<file path="config.mk">
export PLATFORM = ihp-sg13g2
export DESIGN_NAME = bias_relu_requant
export DESIGN_NICKNAME = d
export VERILOG_FILES = /design/src/rtl/bias_relu_requant_pkg.sv /design/src/rtl/bias_relu_requant_relu.sv /design/src/rtl/bias_relu_requant.sv
export SDC_FILE = /design/constraint.sdc
export NUM_CORES = 1
export LEC_CHECK = 0
export ABC_AREA = 0
export BUFFER_PORTS_ARGS = -buffer_cell sg13g2_buf_2
export CORE_ASPECT_RATIO = 1.2
export CORE_MARGIN = 20
export CORE_UTILIZATION = 35
export CTS_CLUSTER_SIZE = 8
export DETAILED_ROUTE_END_ITERATION = 12
export SETUP_SLACK_MARGIN = 0.15
export SLEW_MARGIN = 20
export SYNTH_ARGS = -nofsm -noshare
export SYNTH_HDL_FRONTEND = slang
export SYNTH_SLANG_ARGS = --single-unit
</file>
<file path="constraint.sdc">
create_clock -name clk -period 5.4 [get_ports clk]
set_input_delay 0.81 -clock clk [delete_from_list [all_inputs] [get_ports clk]]
set_output_delay 0.81 -clock clk [all_outputs]
set_load 0.05 [all_outputs]
</file>
<file path="src/rtl/bias_relu_requant_pkg.sv">
// Shared layer constants, BRAM region map and FSM encoding for the conv/post-process pair.
// Latency: n/a (declarations only).
// Backpressure: n/a.
package bias_relu_requant_pkg;

    // Layer dimensions
    localparam int CFG_N           = 2;    // input channels
    localparam int CFG_M           = 2;    // output channels
    localparam int CFG_K           = 3;    // kernel size
    localparam int CFG_IFM_R       = 15;
    localparam int CFG_IFM_C       = 15;
    localparam int CFG_OFM_R       = 13;
    localparam int CFG_OFM_C       = 13;
    localparam int CFG_BYTE_OFFSET = 4;    // bytes per 32-bit word

    // Region base addresses (bytes), laid out back to back
    localparam int CFG_IFM_ADDR_START  = 0;
    localparam int CFG_WGT_ADDR_START  = CFG_IFM_ADDR_START + CFG_IFM_R*CFG_IFM_C*CFG_N*CFG_BYTE_OFFSET;
    localparam int CFG_OFM_ADDR_START  = CFG_WGT_ADDR_START + CFG_K*CFG_K*CFG_N*CFG_M*CFG_BYTE_OFFSET;
    localparam int CFG_BIAS_ADDR_START = CFG_OFM_ADDR_START + CFG_M*CFG_OFM_R*CFG_OFM_C*CFG_BYTE_OFFSET;
    localparam int CFG_DST_ADDR_START  = CFG_BIAS_ADDR_START + CFG_M*CFG_BYTE_OFFSET;

    // Requantisation
    localparam int CFG_SHIFT     = 8;
    localparam int CFG_CLAMP_MAX = 255;

    typedef enum logic [2:0] {
        IDLE   = 3'd0,
        B_WAIT = 3'd1,
        B_CAP  = 3'd2,
        P_WAIT = 3'd3,
        P_CAP  = 3'd4,
        P_WR   = 3'd5,
        DONE   = 3'd6
    } state_t;

    // Byte address of word 'idx' inside a region starting at 'base'
    function automatic logic [31:0] word_addr(input logic [31:0] base, input logic [31:0] idx);
        return base + idx * 32'(CFG_BYTE_OFFSET);
    endfunction

endpackage

</file>
<file path="src/rtl/bias_relu_requant_relu.sv">
// Combinational requantiser: y = clamp((x + b) >>> SHIFT, 0, CLAMP_MAX), 33-bit sum so no wrap.
// Latency: 0 cycles (pure combinational).
// Backpressure: none.
module relu_requant
    import bias_relu_requant_pkg::*;
#(
    parameter int SHIFT     = CFG_SHIFT,
    parameter int CLAMP_MAX = CFG_CLAMP_MAX
) (
    input  logic [31:0] i_x,
    input  logic [31:0] i_b,
    output logic [31:0] o_y
);

    localparam logic signed [32:0] LP_MAX = 33'(CLAMP_MAX);

    logic signed [32:0] w_s;
    logic signed [32:0] w_t;

    assign w_s = $signed({i_x[31], i_x}) + $signed({i_b[31], i_b});
    assign w_t = w_s >>> SHIFT;

    // Clamp the rescaled sum into the activation range
    always_comb begin
        o_y = 32'd0;
        if (w_t[32]) begin
            o_y = 32'd0;
        end else if (w_t > LP_MAX) begin
            o_y = 32'(CLAMP_MAX);
        end else begin
            o_y = w_t[31:0];
        end
    end

endmodule

</file>
<file path="src/rtl/bias_relu_requant.sv">
// Walks every oFM word per channel, adds the channel bias, requantises and writes to the dst region.
// Latency: M*(2 + 3*OFM_R*OFM_C) cycles from start sample to first DONE cycle.
// Backpressure: none; fixed BRAM schedule, start is ignored while busy and must drop to re-arm.
module bias_relu_requant
    import bias_relu_requant_pkg::*;
#(
    parameter int M               = CFG_M,
    parameter int OFM_R           = CFG_OFM_R,
    parameter int OFM_C           = CFG_OFM_C,
    parameter int OFM_ADDR_START  = CFG_OFM_ADDR_START,
    parameter int BIAS_ADDR_START = OFM_ADDR_START + M*OFM_R*OFM_C*CFG_BYTE_OFFSET,
    parameter int DST_ADDR_START  = BIAS_ADDR_START + M*CFG_BYTE_OFFSET,
    parameter int SHIFT           = CFG_SHIFT,
    parameter int CLAMP_MAX       = CFG_CLAMP_MAX
) (
    input  logic        clk,
    input  logic        reset,
    input  logic [31:0] ps_control,
    output logic [31:0] pl_status,
    output logic [31:0] BRAM_addr,
    input  logic [31:0] BRAM_rddata,
    output logic [31:0] BRAM_wrdata,
    output logic [3:0]  BRAM_we
);

    localparam int CW  = 16;
    localparam int PIX = OFM_R * OFM_C;
    localparam logic [CW-1:0] LP_C_LAST = CW'(OFM_C - 1);
    localparam logic [CW-1:0] LP_R_LAST = CW'(OFM_R - 1);
    localparam logic [CW-1:0] LP_M_LAST = CW'(M - 1);

    state_t        r_state;
    logic [CW-1:0] r_m;
    logic [CW-1:0] r_r;
    logic [CW-1:0] r_c;
    logic [31:0]   r_bias;

    logic [31:0]   w_idx;
    logic [31:0]   w_y;
    logic          w_last_pix;
    logic          w_unused_ctl;

    // Only bit0 of the control word carries meaning
    assign w_unused_ctl = ^ps_control[31:1];

    // Flat word index of the current pixel; the same index addresses oFM and dst
    assign w_idx      = 32'(r_m) * 32'(PIX) + 32'(r_r) * 32'(OFM_C) + 32'(r_c);
    assign w_last_pix = (r_c == LP_C_LAST) && (r_r == LP_R_LAST);

    relu_requant #(
        .SHIFT     (SHIFT),
        .CLAMP_MAX (CLAMP_MAX)
    ) u_relu_requant (
        .i_x (BRAM_rddata),
        .i_b (r_bias),
        .o_y (w_y)
    );

    // Sequencer: bias fetch per channel, then read/compute/write per pixel
    always_ff @(posedge clk) begin
        if (reset) begin
            r_state     <= IDLE;
            r_m         <= '0;
            r_r         <= '0;
            r_c         <= '0;
            r_bias      <= '0;
            BRAM_addr   <= '0;
            BRAM_wrdata <= '0;
            BRAM_we     <= '0;
            pl_status   <= '0;
        end else begin
            case (r_state)
                IDLE: begin
                    pl_status <= 32'h0;
                    if (ps_control[0]) begin
                        BRAM_addr <= word_addr(32'(BIAS_ADDR_START), 32'd0);
                        pl_status <= 32'h2;
                        r_state   <= B_WAIT;
                    end
                end
                B_WAIT: r_state <= B_CAP;
                B_CAP: begin
                    r_bias    <= BRAM_rddata;
                    BRAM_addr <= word_addr(32'(OFM_ADDR_START), w_idx);
                    r_state   <= P_WAIT;
                end
                P_WAIT: r_state <= P_CAP;
                P_CAP: begin
                    BRAM_wrdata <= w_y;
                    BRAM_addr   <= word_addr(32'(DST_ADDR_START), w_idx);
                    BRAM_we     <= 4'hF;
                    r_state     <= P_WR;
                end
                P_WR: begin
                    BRAM_we <= 4'h0;
                    if (!w_last_pix) begin
                        // Row-major walk: the next pixel is always the next word
                        if (r_c == LP_C_LAST) begin
                            r_c <= '0;
                            r_r <= r_r + 1'b1;
                        end else begin
                            r_c <= r_c + 1'b1;
                        end
                        BRAM_addr <= word_addr(32'(OFM_ADDR_START), w_idx + 32'd1);
                        r_state   <= P_WAIT;
                    end else if (r_m != LP_M_LAST) begin
                        r_r       <= '0;
                        r_c       <= '0;
                        r_m       <= r_m + 1'b1;
                        BRAM_addr <= word_addr(32'(BIAS_ADDR_START), 32'(r_m) + 32'd1);
                        r_state   <= B_WAIT;
                    end else begin
                        pl_status <= 32'h1;
                        r_state   <= DONE;
                    end
                end
                DONE: begin
                    // Held start must not retrigger; wait for it to drop
                    if (!ps_control[0]) begin
                        r_m       <= '0;
                        r_r       <= '0;
                        r_c       <= '0;
                        pl_status <= 32'h0;
                        r_state   <= IDLE;
                    end
                end
                default: r_state <= IDLE;
            endcase
        end
    end

endmodule

</file>
Word level (Yosys, flattened, before mapping)
Cells that the tools add are included.
Widths: inputs -> output; s select.
{"block": "word_totals", "inputBits": 66, "word_cells": 80, "regBits": 183}
{"block": "op_classes", "reduce_logical": 12, "n_lt_le_gt_ge": 1, "eq_ne": 16, "n_mux": 28, "mul": 2, "add_sub_neg": 12}
{"op": "$mux 32", "count": 6}
{"op": "$mux 16", "count": 8}
{"op": "$pmux 32 s4", "count": 1}
{"op": "$pmux 16 s2", "count": 3}
{"op": "$pmux 32 s3", "count": 1}
{"op": "$add 16x1->16 const B", "count": 3}
{"op": "$mux 24", "count": 2}
{"op": "$add 32x32->33", "count": 1}
{"op": "$eq 16x4->1 const B", "count": 2}
{"op": "$add 11x29->30 const A", "count": 1}
{"op": "$add 11x28->29 const A", "count": 1}
{"op": "$add 12x28->29 const A", "count": 1}
{"op": "$add 26x1->27 const B", "count": 1}
{"op": "$add 25x16->26", "count": 1}
{"op": "$add 24x20->25", "count": 1}
{"op": "$gt 25x9->1 const B", "count": 1}
{"op": "$mul 16x8->24 const B", "count": 1}
{"op": "$pmux 3 s7", "count": 1}
{"op": "$add 12x19->20 const A", "count": 1}
{"op": "$mul 16x4->20 const B", "count": 1}
{"op": "$add 16x1->17 const B", "count": 1}
{"op": "$ne 16x1->1 const B", "count": 1}
{"op": "$mux 3", "count": 4}
{"op": "$reduce_and 4->1", "count": 3}
{"op": "other kinds (14)", "count": 24}

Longest topological paths before layout
Gate-level depths: netlist of run 1.
{"block": "depth", "word_depth": 7, "mapped_depth": 36}

Modules after synthesis
A second synthesis of run 1 with hierarchy kept.
{"block": "hier_totals", "hier_cells": 2494, "hier_area_um2": 29812.6}
{"module": "bias_relu_requant", "instances": 1, "cells_per_inst": 2091, "area_per_inst_um2": 25817.7}
{"module": "relu_requant", "instances": 1, "cells_per_inst": 403, "area_per_inst_um2": 3994.9}

Worst setup path after synthesis of run 1
No wires, ideal clock.
{"block": "synth_timing", "path_kind": "in2reg", "from": "in BRAM_rddata[6]", "to": "reg BRAM_wrdata[7]", "required_time_ps": 5278, "path_stages": 30, "setup_ps": 122, "t_arrival_ps": 3710, "path_slack_ps": 1568, "cell_sequence": "and2_1 buf_1 nor2b_1 and4_1 o21ai_1 and2_1 buf_1 a221oi_1 buf_2 nor3_1 a221oi_1 a21o_1 nand3_1 a21oi_1 o21ai_1 a221oi_1 nand2b_1 a21oi_1 a21oi_1 or2_1 or2_1 buf_1 nand2_1 nand2_1 a221oi_1 buf_1 nor4_1 or3_1 buf_1 nand2b_1"}
{"block": "synth_via", "elab_chain_len": 4}
{"element": "from (decl)", "line_no": "bias_relu_requant.sv:21", "text": "input logic [31:0] BRAM_rddata,"}
{"element": "$add 32x32->33 (*)", "line_no": "bias_relu_requant_relu.sv:20", "text": "assign w_s = $signed({i_x[31], i_x}) + $signed({i_b[31], i_b});"}
{"element": "$gt 25x9->1", "line_no": "bias_relu_requant_relu.sv:28", "text": "end else if (w_t > LP_MAX) begin"}
{"element": "$mux 24", "line_no": "bias_relu_requant_relu.sv:28"}
{"element": "$mux 24 (*)", "line_no": "bias_relu_requant_relu.sv:26", "text": "if (w_t[32]) begin"}
{"element": "to (signal assigned)", "line_no": "bias_relu_requant.sv:89", "text": "BRAM_wrdata <= w_y;"}
{"element": "to (decl)", "line_no": "bias_relu_requant.sv:22", "text": "output logic [31:0] BRAM_wrdata,"}
Mark *: on every way between the ends. The rest lies on a longest branch, timed or not.
A chain may end at the register's enable or synchronous reset.

Final worst setup path of run 1
{"block": "layout_timing", "from": "reg r_m[3]", "to": "reg BRAM_addr[24]"}
{"block": "layout_via", "elab_chain_len": 7, "elab_cells_between_ends": 12, "cone_classes": "add/sub (6); mul (1); eq/ne (2); mux (2); reduce/logical (1)"}
{"element": "from (decl)", "line_no": "bias_relu_requant.sv:33", "text": "logic [CW-1:0] r_m;"}
{"element": "from (signal assigned)", "line_no": "bias_relu_requant.sv:109", "text": "r_m <= r_m + 1'b1;"}
{"element": "$mul 16x8->24", "line_no": "bias_relu_requant.sv:47", "text": "assign w_idx = 32'(r_m) * 32'(PIX) + 32'(r_r) * 32'(OFM_C) + 32'(r_c);"}
{"element": "$add 24x20->25", "line_no": "bias_relu_requant.sv:47"}
{"element": "$add 25x16->26", "line_no": "bias_relu_requant.sv:47"}
{"element": "$add 26x1->27", "line_no": "bias_relu_requant.sv:104", "text": "BRAM_addr <= word_addr(32'(OFM_ADDR_START), w_idx + 32'd1);"}
{"element": "$add 11x29->30", "line_no": "bias_relu_requant_pkg.sv:39", "text": "return base + idx * 32'(CFG_BYTE_OFFSET);"}
{"element": "$mux 32", "line_no": "bias_relu_requant.sv:96", "text": "if (!w_last_pix) begin"}
{"element": "$pmux 32 s4", "line_no": "bias_relu_requant.sv:72", "text": "case (r_state)"}
{"element": "to (signal assigned)", "line_no": "bias_relu_requant.sv:76", "text": "BRAM_addr <= word_addr(32'(BIAS_ADDR_START), 32'd0);"}
{"element": "to (signal assigned)", "line_no": "bias_relu_requant.sv:104"}
{"element": "to (signal assigned)", "line_no": "bias_relu_requant.sv:110", "text": "BRAM_addr <= word_addr(32'(BIAS_ADDR_START), 32'(r_m) + 32'd1);"}
{"element": "to (decl)", "line_no": "bias_relu_requant.sv:20", "text": "output logic [31:0] BRAM_addr,"}
Several ways; a longest one is shown, not always the timed one.

==> flow_metrics.py, run 1 <==
metrics = {
    "synth": {
        "syn_inst": 2171,
        "ys_seq_area_frac": 0.222,
        "synthesis.area_um2": 26000,
        "ys_seq_elements": 118,
        "synth_top_area_cell": "dfrbpq_1",
        "synth_cell_types": 40,
        "synth.area.top_cells": "dfrbpq_1 (22%), xnor2_1 (14%), nand2_1 (7.3%), buf_1 (7.1%), o21ai_1 (5.8%)",
        "avgSynthCellArea_um2": 12.0,
        "synth_top_cell_area_share": 0.222,
        "ys_warn_count": 1,
        "ys.flop_type": "dfrbpq_1",
    },
    "critical_path": {
        "arrival_ns": 4.81,
        "start_kind": "register",
        "cp-end-kind": "register",
        "cpMostUsedCell": "xor2_1",
        "critPathMaxStageDelay_ns": 0.33,
        "worstPathMaxFanout": 8,
        "crit_type": "reg -> reg",
        "cp_cell_sequence": "xor2_1, xor2_1, xnor2_1, xnor2_1, xnor2_1, xnor2_1, xor2_1, o21ai_1, a21oi_2, o21ai_1, or3_1, nand4_1, nand4_1, nand4_1, or2_1, a21oi_2, nor3_1, o21ai_1, xor2_1, nor3_1, xor2_1, a22oi_1, a21oi_2",
        "cp.required_ns": 5.56,
        "slowest_stage": "o21ai_1",
    },
    "place": {
        "dpl.cell_count": 2204,
        "finalWeightedCongestion": 0.551,
        "placed_area_um2": 25900,
        "port_buffers": 72,
        "place.detailed.hpwl_um": 43500,
    },
    "global_route": {
        "antenna_found_initial": 0,
        "grt_start_max_net_pins": 17,
        "grt.total_usage": 0.0707,
        "grt_pass1_wl_um": 84500,
        "overflow": 0,
        "grt_pass1_vias": 13000,
    },
    "sta": {
        "tightest_slew_ns": 0.465,
        "worst_clock_skew_ns": 0.00913,
        "slew_headroom": 0.814,
        "setup-violations-final": 0,
        "fin_crit_sh": 0.860,
        "fanout_violations": 1,
        "rsz0062_at_grt": "no",
        "fin_setup_tns_ns": 0,
        "fmax_ghz": 0.215,
        "finalMaxSlewViolations": 0,
        "hold_violations": 0,
        "fin_crit_ns": 4.65,
        "whs_ns": 0.307,
    },
    "run_status": {
        "violations": "fanout limit",
        "status": "complete, but fails checks",
    },
    "cells_and_area": {
        "layout_commonest_cell": "nand2_1",
        "layout-drive-gt1-share": 0.0601,
        "finalNonFillerCells": 2263,
        "synthToLayoutAreaGrowth_pct": 8.40,
        "final_cell_mix": "nand2_1 (262), xnor2_1 (244), nor2_1 (194)",
        "nets": 2321,
        "diodes": 0,
        "design_area_um2": 28200,
    },
    "clock_tree": {
        "insertion_delay_ns": 0.29,
        "cts_made_buffers": 49,
        "hold_buffers": 0,
        "clk_pin_slew_ns": 0.02,
        "cts_tree": "done",
        "cts_resized": 0,
        "cts.sinks": 118,
        "clock_path_buffers": 3,
        "cts_root_buffer": "buf_16",
        "cts_setup_buffers": 0,
        "htree_levels": 5,
    },
    "route": {
        "ant_nets": 0,
        "via_per_inst": 6.05,
        "drc": 0,
        "vias": 13700,
        "drtPass1Iterations": 5,
        "drtIter0Drc": 704,
        "post_drt_wl_per_cell_um": 23.6,
        "wl_um": 53400,
    },
    "die": {
        "die_w_um": 289,
        "ios": 166,
        "start_util": 0.355,
        "die_h_um": 339,
        "taps": 0,
        "dieArea_um2": 97800,
        "core_area_um2": 73300,
        "num_rows": 78,
    },
    "pwr": {
        "power.density_nw_per_um2": 114,
        "max-vdd-ir-drop_mv": 2.60,
        "p_leak_nw": 2950,
    },
    "run": {
        "drv_cap": 0,
    },
    "worst_hold_path": {
        "hp-class": "reg -> reg",
    },
}
[metrics by stage]
step                setup slack (ns)  utilization  power (mW)
finish                         0.753        0.385        3.22
global route                   0.211        0.385        3.30
CTS                            0.786        0.385        3.23
detailed placement             0.811        0.353        1.45
global placement               0.889        0.353        1.45
floorplan                       1.57            -        1.42
[synthesized netlist by cell type (12+ instances only)]
cell,n
o21ai_1,167
a21o_1,36
xor2_1,102
nor3_1,51
buf_1,254
or2_1,43
nand2_1,262
nand3_1,47
buf_8,13
nand4_1,15
a221oi_1,39
mux2_1,14
nor2b_1,45
a22oi_1,49
xnor2_1,244
nand3b_1,16
buf_2,38
nor4_1,16
or3_1,12
nand2b_1,64
dfrbpq_1,118
and2_1,54
buf_4,20
inv_1,54
nor2_1,194
a21oi_1,163
[path summary, 6_finish.rpt]
path                            slack (ns)  cells past startpoint                          to                   start
worst max-delay path                  0.75                     23  BRAM_addr[24]$_SDFFE_PP0P_     r_m[3]$_SDFFE_PP0P_
worst max register to register        0.75                     23  BRAM_addr[24]$_SDFFE_PP0P_     r_m[3]$_SDFFE_PP0P_
worst min register to register        0.31                      2      r_bias[0]$_SDFFE_PP0P_  r_bias[0]$_SDFFE_PP0P_
worst min-delay path                  0.31                      2      r_bias[0]$_SDFFE_PP0P_  r_bias[0]$_SDFFE_PP0P_
[power by group]
part | internal (mW) | switching, mW
logic | 0.0579 | 0.158
clock network | 1.32 | 0.447
registers | 1.22 | 0.0158
total | 2.59 | 0.620
[state kept, by name, summed over array words and instances (netlist names)]
signal,flops
r_state,3
r_r,16
r_bias,32
BRAM_wrdata,8
r_m,16
r_c,16
BRAM_we,1
BRAM_addr,24
pl_status,2
[area by class of cell]
type	instances	area, um^2
sequential	118	5780
inverter	58	337
multi-input combinational	1667	17000
clock inverter	10	54.4
tie	180	1310
fill	4732	45100
timing repair buffer	181	1450
clock buffer	49	2220
[routing by layer]
metal / vias up / routed length, um / track usage
Metal3: 394 / 21300 / 0.102
Metal5: - / 4 / 0
Metal4: 3 / 2490 / 0.00209
Metal2: 6176 / 29600 / 0.188
Metal1: 7124 / - / -
[cells by family (layout without fill, tap and decap cells)]
kind of cell	after synthesis	in the layout	synth area share
AND/OR/NAND/NOR	850	850	0.276
AO/OA/AOI/OAI	457	457	0.177
buffers and inverters	384	298	0.122
XOR/XNOR	346	346	0.193
flip-flops	118	118	0.222
multiplexers	14	14	0.00977
other	2	180	0.000558
[critical path, delay by kind of cell, from the launching register on]
kind	cells	cell delay, ns
xor gates and xnor gates	9	1.88
AOI/OAI and AO/OA	7	1.11
and+or+nand+nor	7	1.22
DFF	1	0.29
(Power assumes the default switching activity.)
==> run 2: changes to the inputs <==
--- a/config.mk
+++ b/config.mk
@@ -6,12 +6,12 @@
 export NUM_CORES = 1
 export LEC_CHECK = 0
 export ABC_AREA = 0
-export BUFFER_PORTS_ARGS = -buffer_cell sg13g2_buf_2
 export CORE_ASPECT_RATIO = 1.2
 export CORE_MARGIN = 20
 export CORE_UTILIZATION = 35
 export CTS_CLUSTER_SIZE = 8
 export DETAILED_ROUTE_END_ITERATION = 12
+export DONT_BUFFER_PORTS = 1
 export SETUP_SLACK_MARGIN = 0.15
 export SLEW_MARGIN = 20
 export SYNTH_ARGS = -nofsm -noshare
==> run 2 against run 1 <==
Compared with the run above: the flow still finishes with violations (fanout limit); sequential share of layout area up 0.58 points; clock-buffer cell count is the same; final cell count down 3.9%; combinational power decreased by 24%; first-iteration DRC count up 16%; total power down 0.97%; via count down 1.8%; critical endpoint is now BRAM_addr[23]$_SDFFE_PP0P_; highest routed layer unchanged.
==> flow_metrics.py, run 2 (synthesis results as in run 1) <==
metrics = {
    "pwr": {
        "pwr-share-seq": 0.394,
        "combPwrFrac": 0.052,
        "p_switching_uw": 602,
        "p_leak_nw": 2980,
        "p_int_mw": 2.58,
        "p_sw_frac": 0.189,
        "max-vdd-ir-drop_mv": 4.95,
        "clock_power_share": 0.554,
        "total_power_mw": 3.19,
        "power.density_nw_per_um2": 116,
    },
    "route": {
        "ant_nets": 0,
        "drc": 0,
        "via_per_inst": 6.19,
        "drtIter0Drc": 814,
        "drtPass1Iterations": 5,
        "wl_um": 52500,
        "post_drt_wl_per_cell_um": 24.1,
        "vias": 13500,
    },
    "clock_tree": {
        "hold_buffers": 0,
        "htree_levels": 5,
        "cts_setup_buffers": 0,
        "clk_pin_slew_ns": 0.02,
        "cts_made_buffers": 49,
        "cts.sinks": 118,
        "clock_path_buffers": 3,
        "cts_tree": "done",
        "cts_root_buffer": "buf_16",
        "cts_resized": 0,
        "insertion_delay_ns": 0.29,
    },
    "critical_path": {
        "cpMostUsedCell": "o21ai_1",
        "start_kind": "register",
        "crit_buf_inv": 1,
        "crit_type": "reg -> reg",
        "worstPathMaxFanout": 8,
        "cp-end-kind": "register",
        "cp_top_family": "XOR/XNOR gates",
        "cp.required_ns": 5.56,
        "critPathMaxStageDelay_ns": 0.32,
        "slowest_stage": "o21ai_1",
        "cp_cell_sequence": "xor2_1, xor2_1, xnor2_1, xnor2_1, xnor2_1, xnor2_1, xor2_1, o21ai_1, a21oi_2, o21ai_1, or3_1, nand4_1, nand4_1, nand4_1, or2_1, a21oi_2, nor3_1, o21ai_1, xor2_1, inv_2, o21ai_1, a22oi_1, o21ai_1, a21oi_1",
        "arrival_ns": 4.71,
    },
    "cells_and_area": {
        "largest_reg_flops": 32,
        "largest-register": "r_bias",
        "synthToLayoutAreaGrowth_pct": 5.44,
        "layout-drive-gt1-share": 0.0294,
        "diodes": 0,
        "design_area_um2": 27400,
        "fillCellCount": 4795,
        "final_cell_mix": "nand2_1 (262), xnor2_1 (244), nor2_1 (194)",
        "reg.largest.list": "r_bias (32), BRAM_addr (24)",
        "fin_util": 0.374,
        "nets": 2233,
        "finalNonFillerCells": 2175,
        "layout_commonest_cell": "nand2_1",
    },
    "sta": {
        "setup-violations-final": 0,
        "fanout_violations": 1,
        "rsz0062_at_grt": "no",
        "hold_violations": 0,
        "fin_crit_ns": 4.54,
        "slew_headroom": 0.655,
        "tightest_slew_ns": 0.866,
        "fin_setup_tns_ns": 0,
        "finalMaxSlewViolations": 0,
        "fin_crit_sh": 0.841,
        "worst_slack_ns": 0.858,
        "whs_ns": 0.305,
        "fmax_ghz": 0.220,
        "worst_clock_skew_ns": 0.00728,
    },
    "place": {
        "finalWeightedCongestion": 0.531,
        "place.detailed.hpwl_um": 41900,
        "port_buffers": 0,
        "place_ws_ns": 0.865,
        "dpl.cell_count": 2116,
        "placed_area_um2": 25100,
    },
    "run": {
        "drv_cap": 0,
    },
    "global_route": {
        "grt_start_max_net_pins": 88,
        "overflow": 0,
        "grt_pass1_wl_um": 82900,
        "antenna_found_initial": 0,
        "grt.total_usage": 0.0696,
        "grt_pass1_vias": 12600,
    },
    "die": {
        "die_w_um": 289,
        "ios": 166,
        "die_h_um": 339,
        "start_util": 0.355,
        "taps": 0,
        "num_rows": 78,
        "core_area_um2": 73300,
        "dieArea_um2": 97800,
    },
    "run_status": {
        "violations": "fanout limit",
        "status": "complete, but fails checks",
    },
    "worst_hold_path": {
        "hp-class": "reg -> reg",
    },
}
## run 2: final timing paths
kind | from | endpoint | slack, ns | cells after the start
worst max-delay path | r_m[3]$_SDFFE_PP0P_ | BRAM_addr[23]$_SDFFE_PP0P_ | 0.86 | 24
worst min-delay path | r_bias[19]$_SDFFE_PP0P_ | r_bias[19]$_SDFFE_PP0P_ | 0.31 | 2
worst max register to register | r_m[3]$_SDFFE_PP0P_ | BRAM_addr[23]$_SDFFE_PP0P_ | 0.86 | 24
worst min register to register | r_bias[19]$_SDFFE_PP0P_ | r_bias[19]$_SDFFE_PP0P_ | 0.31 | 2
## run 2: routing by layer
metal | track usage | routed length [um] | part of all wire
Metal2 | 0.189 | 29400 | 0.56
Metal3 | 0.0982 | 20900 | 0.40
Metal4 | 0.00109 | 2160 | 0.041
Metal5 | 0 | 29 | 0.00055
## run 2: layout make-up
cell class | instances | area (um^2) | share of cell area
clock inverter | 10 | 54.4 | 0.00199
tie | 180 | 1310 | 0.0476
multi-input combinational | 1667 | 17000 | 0.622
inverter | 58 | 337 | 0.0123
timing repair buffer | 93 | 677 | 0.0247
sequential | 118 | 5780 | 0.211
clock buffer | 49 | 2220 | 0.0811
## run 2: worst reg2reg max path, stage delays in order (launching register included)
cell and delay [ns]:
dfrbpq_1 0.31, xor2_1 0.24, xor2_1 0.31, xnor2_1 0.16, xnor2_1 0.25, xnor2_1 0.16
xnor2_1 0.18, xor2_1 0.14, o21ai_1 0.11, a21oi_2 0.12, o21ai_1 0.27, or3_1 0.19
nand4_1 0.22, nand4_1 0.11, nand4_1 0.21, or2_1 0.18, a21oi_2 0.10, nor3_1 0.07
o21ai_1 0.32, xor2_1 0.32, inv_2 0.08, o21ai_1 0.05, a22oi_1 0.08, o21ai_1 0.14
a21oi_1 0.09
## run 2: power by group through the flow
stage / Sequential, mW / Clock [mW] / Combinational, mW
after floorplan: 1.25 / 0 / 0.167
after global placement: 1.26 / 0 / 0.158
after detailed placement: 1.26 / 0 / 0.160
after CTS: 1.26 / 1.77 / 0.161
after global routing: 1.26 / 1.82 / 0.183
final: 1.26 / 1.77 / 0.165
==> run 3: changes to the inputs <==
--- a/config.mk
+++ b/config.mk
@@ -5,7 +5,7 @@
 export SDC_FILE = /design/constraint.sdc
 export NUM_CORES = 1
 export LEC_CHECK = 0
-export ABC_AREA = 0
+export ABC_AREA = 1
 export CORE_ASPECT_RATIO = 1.2
 export CORE_MARGIN = 20
 export CORE_UTILIZATION = 35
==> constraint.sdc (replaced) <==
create_clock -name clk -period 4.5 [get_ports clk]
set_input_delay 0.675 -clock clk [delete_from_list [all_inputs] [get_ports clk]]
set_output_delay 0.675 -clock clk [all_outputs]
set_load 0.05 [all_outputs]
==> run 3 against run 2 <==
Compared with the run above: the flow still finishes with violations (fanout limit); utilization increased by 2.7 points; final cell count increased by 4.1%; sequential share of layout area increased by 0.83 points; die area decreased by 8.9%; non-clock buffer count increased by 4; global-route usage increased by 0.17 points; flip-flop and latch count unchanged; largest power group unchanged; combinational power increased to 3.1 times the previous value; clock skew increased by 0.020 ns; critical endpoint is now BRAM_addr[10]$_SDFFE_PP0P_; largest cell class unchanged; clock-buffer cell count unchanged; final area decreased by 3.7%; fmax increased by 7.5%.
==> flow_metrics.py, run 3 <==
metrics = {
    "run_status": {
        "status": "complete, but fails checks",
        "violations": "fanout limit",
    },
    "cells_and_area": {
        "layout_commonest_cell": "nand2_1",
        "synthToLayoutAreaGrowth_pct": 13.0,
        "multi_input_area_um2": 14900,
        "largest_reg_flops": 32,
        "final_cell_mix": "nand2_1 (346), inv_1 (261), nor2_1 (250)",
        "nets": 2323,
        "finalNonFillerCells": 2265,
        "fillCellCount": 4264,
        "seqCellArea_um2": 5780,
        "layout-drive-gt1-share": 0.0552,
        "reg.largest.list": "r_bias (32), BRAM_addr (24)",
        "largest-register": "r_bias",
        "diodes": 0,
    },
    "clock_tree": {
        "cts_tree": "done",
        "cts_root_buffer": "buf_16",
        "clk_pin_slew_ns": 0.02,
        "insertion_delay_ns": 0.30,
        "htree_levels": 5,
        "cts.sinks": 118,
        "cts_made_buffers": 49,
        "hold_buffers": 0,
        "clock_path_buffers": 3,
    },
    "critical_path": {
        "arrival_ns": 4.40,
        "worst-r2r-cell-count": 43,
        "cpMostUsedCell": "buf_1",
        "worstPathMaxFanout": 7,
        "start_kind": "register",
        "cp-end-kind": "register",
        "crit_type": "reg -> reg",
        "cp.required_ns": 4.67,
        "rr_startpoint": "r_r[1]$_SDFFE_PP0P_",
        "critPathMaxStageDelay_ns": 0.23,
        "r2r_setup_slack_ns": 0.28,
        "slowest_stage": "dfrbpq_2",
        "r2r-end": "BRAM_addr[10]$_SDFFE_PP0P_",
    },
    "die": {
        "num_rows": 74,
        "die_h_um": 323,
        "core_area_um2": 65800,
        "die_w_um": 276,
        "dieArea_um2": 89100,
        "taps": 0,
        "ios": 166,
        "start_util": 0.355,
    },
    "global_route": {
        "grt_start_max_net_pins": 40,
        "grt.total_usage": 0.0713,
        "grt_pass1_vias": 12000,
        "grt_pass1_wl_um": 76400,
        "overflow": 0,
        "antenna_found_initial": 0,
    },
    "synth": {
        "ys_warn_count": 1,
        "synth_cell_types": 35,
        "ys_seq_elements": 118,
        "ys.flop_type": "dfrbpq_1",
        "synthesis.area_um2": 23400,
        "synth.area.top_cells": "dfrbpq_1 (25%), xnor2_1 (11%), nand2_1 (11%), nor2_1 (7.8%), a21oi_1 (7.5%)",
        "ys_seq_area_frac": 0.247,
        "synth.most_common_cell": "nand2_1",
        "avgSynthCellArea_um2": 11.2,
        "synth_top_area_cell": "dfrbpq_1",
        "synth_common_cells": "nand2_1 (346), inv_1 (251), nor2_1 (250)",
        "synth_top_cell_area_share": 0.247,
        "syn_inst": 2091,
    },
    "pwr": {
        "power.density_nw_per_um2": 168,
        "max-vdd-ir-drop_mv": 6.77,
        "p_leak_nw": 2570,
    },
    "worst_hold_path": {
        "whs_endpoint": "r_bias[11]$_SDFFE_PP0P_",
        "whs_path_depth": 2,
        "holdCritStartpoint": "r_bias[11]$_SDFFE_PP0P_",
        "hp-class": "reg -> reg",
    },
    "sta": {
        "fin_crit_ns": 4.22,
        "tightest_slew_ns": 0.849,
        "worst_clock_skew_ns": 0.0272,
        "fin_crit_sh": 0.939,
        "fmax_ghz": 0.237,
        "hold_violations": 0,
        "fanout_violations": 1,
        "setup-violations-final": 0,
        "slew_headroom": 0.662,
        "whs_ns": 0.301,
        "finalMaxSlewViolations": 0,
    },
    "run": {
        "drv_cap": 0,
    },
    "route": {
        "drc": 0,
        "drtIter0Drc": 607,
        "wl_um": 49400,
        "vias": 12500,
        "drtPass1Iterations": 5,
        "via_per_inst": 5.53,
        "post_drt_wl_per_cell_um": 21.8,
        "ant_nets": 0,
    },
    "place": {
        "dpl.cell_count": 2165,
        "finalWeightedCongestion": 0.525,
        "port_buffers": 0,
        "place.detailed.hpwl_um": 40000,
    },
}
run 3: what timing repair did:
| item | CTS | global route |
|---|---|---|
| gates resized for setup | 0 | 2 |
| setup buffers | 0 | 41 |
| hold endpoints to repair | 0 | 0 |
| endpoints found under the setup margin | 0 | 5 |
run 3: worst max path at each step:
stage	end	slack, ns	depth (start not counted)	startpoint
floorplan	BRAM_addr[25]$_SDFFE_PP0P_	1.0	36	r_r[0]$_SDFFE_PP0P_
global placement	BRAM_addr[25]$_SDFFE_PP0P_	0.41	33	r_r[2]$_SDFFE_PP0P_
detailed placement	BRAM_addr[25]$_SDFFE_PP0P_	0.26	33	r_r[2]$_SDFFE_PP0P_
CTS	BRAM_addr[25]$_SDFFE_PP0P_	0.25	33	r_r[2]$_SDFFE_PP0P_
global route	BRAM_addr[10]$_SDFFE_PP0P_	-0.01	43	r_r[1]$_SDFFE_PP0P_
finish	BRAM_addr[10]$_SDFFE_PP0P_	0.28	43	r_r[1]$_SDFFE_PP0P_
run 3: logic make-up (layout without fill, tap and decap cells):
kind of cell              after synthesis  count (layout)  synth area share
AOI/OAI and AO/OA                     335             335             0.136
xor gates and xnor gates              281             281             0.175
buffers and inverters                 418             414             0.114
DFF                                   118             118             0.247
other                                   2             180          0.000621
and+or+nand+nor                       937             937             0.327
run 3: power by group:
| part | internal [mW] | switching, mW |
|---|---|---|
| clock network | 1.58 | 0.550 |
| logic | 0.171 | 0.344 |
| registers | 1.60 | 0.172 |
run 3: stage by stage:
| step | utilization | cell area [um^2] | setup TNS (ns) | total power, mW | worst slack (ns) |
|---|---|---|---|---|---|
| 3_5_place_dp | 0.362 | 23800 | 0 | 2.30 | 0.261 |
| 6_report | 0.401 | 26400 | 0 | 4.43 | 0.275 |
| 4_1_cts | 0.397 | 26100 | 0 | 4.45 | 0.253 |
| 5_1_grt | 0.401 | 26400 | -0.0121 | 4.59 | -0.0121 |
| 3_3_place_gp | 0.362 | 23800 | 0 | 2.29 | 0.407 |
| 2_1_floorplan | - | 24700 | 0 | 2.18 | 0.998 |
run 3: final cells by class:
class / count / share of cell area
repair buffers: 97 / 0.0270
clock buffers: 49 / 0.0842
tie cells: 180 / 0.0495
clock inverters: 10 / 0.00206
inverters: 258 / 0.0538
flip-flops and latches: 118 / 0.219
multi-input cells: 1553 / 0.564
run 3: worst max-delay path, delay by kind of cell, from the launching register on:
family | cells | cell delay [ns]
AOI/OAI and AO/OA | 5 | 0.40
xor gates and xnor gates | 8 | 1.43
buffers and inverters | 22 | 1.55
DFF | 1 | 0.23
and+or+nand+nor | 8 | 0.50
run 3: layer usage:
metal | wire (um) | track usage | share of wire
Metal2 | 28100 | 0.190 | 0.57
Metal3 | 19300 | 0.103 | 0.39
Metal4 | 2010 | 0.00219 | 0.041
Metal5 | 0 | 0 | 0
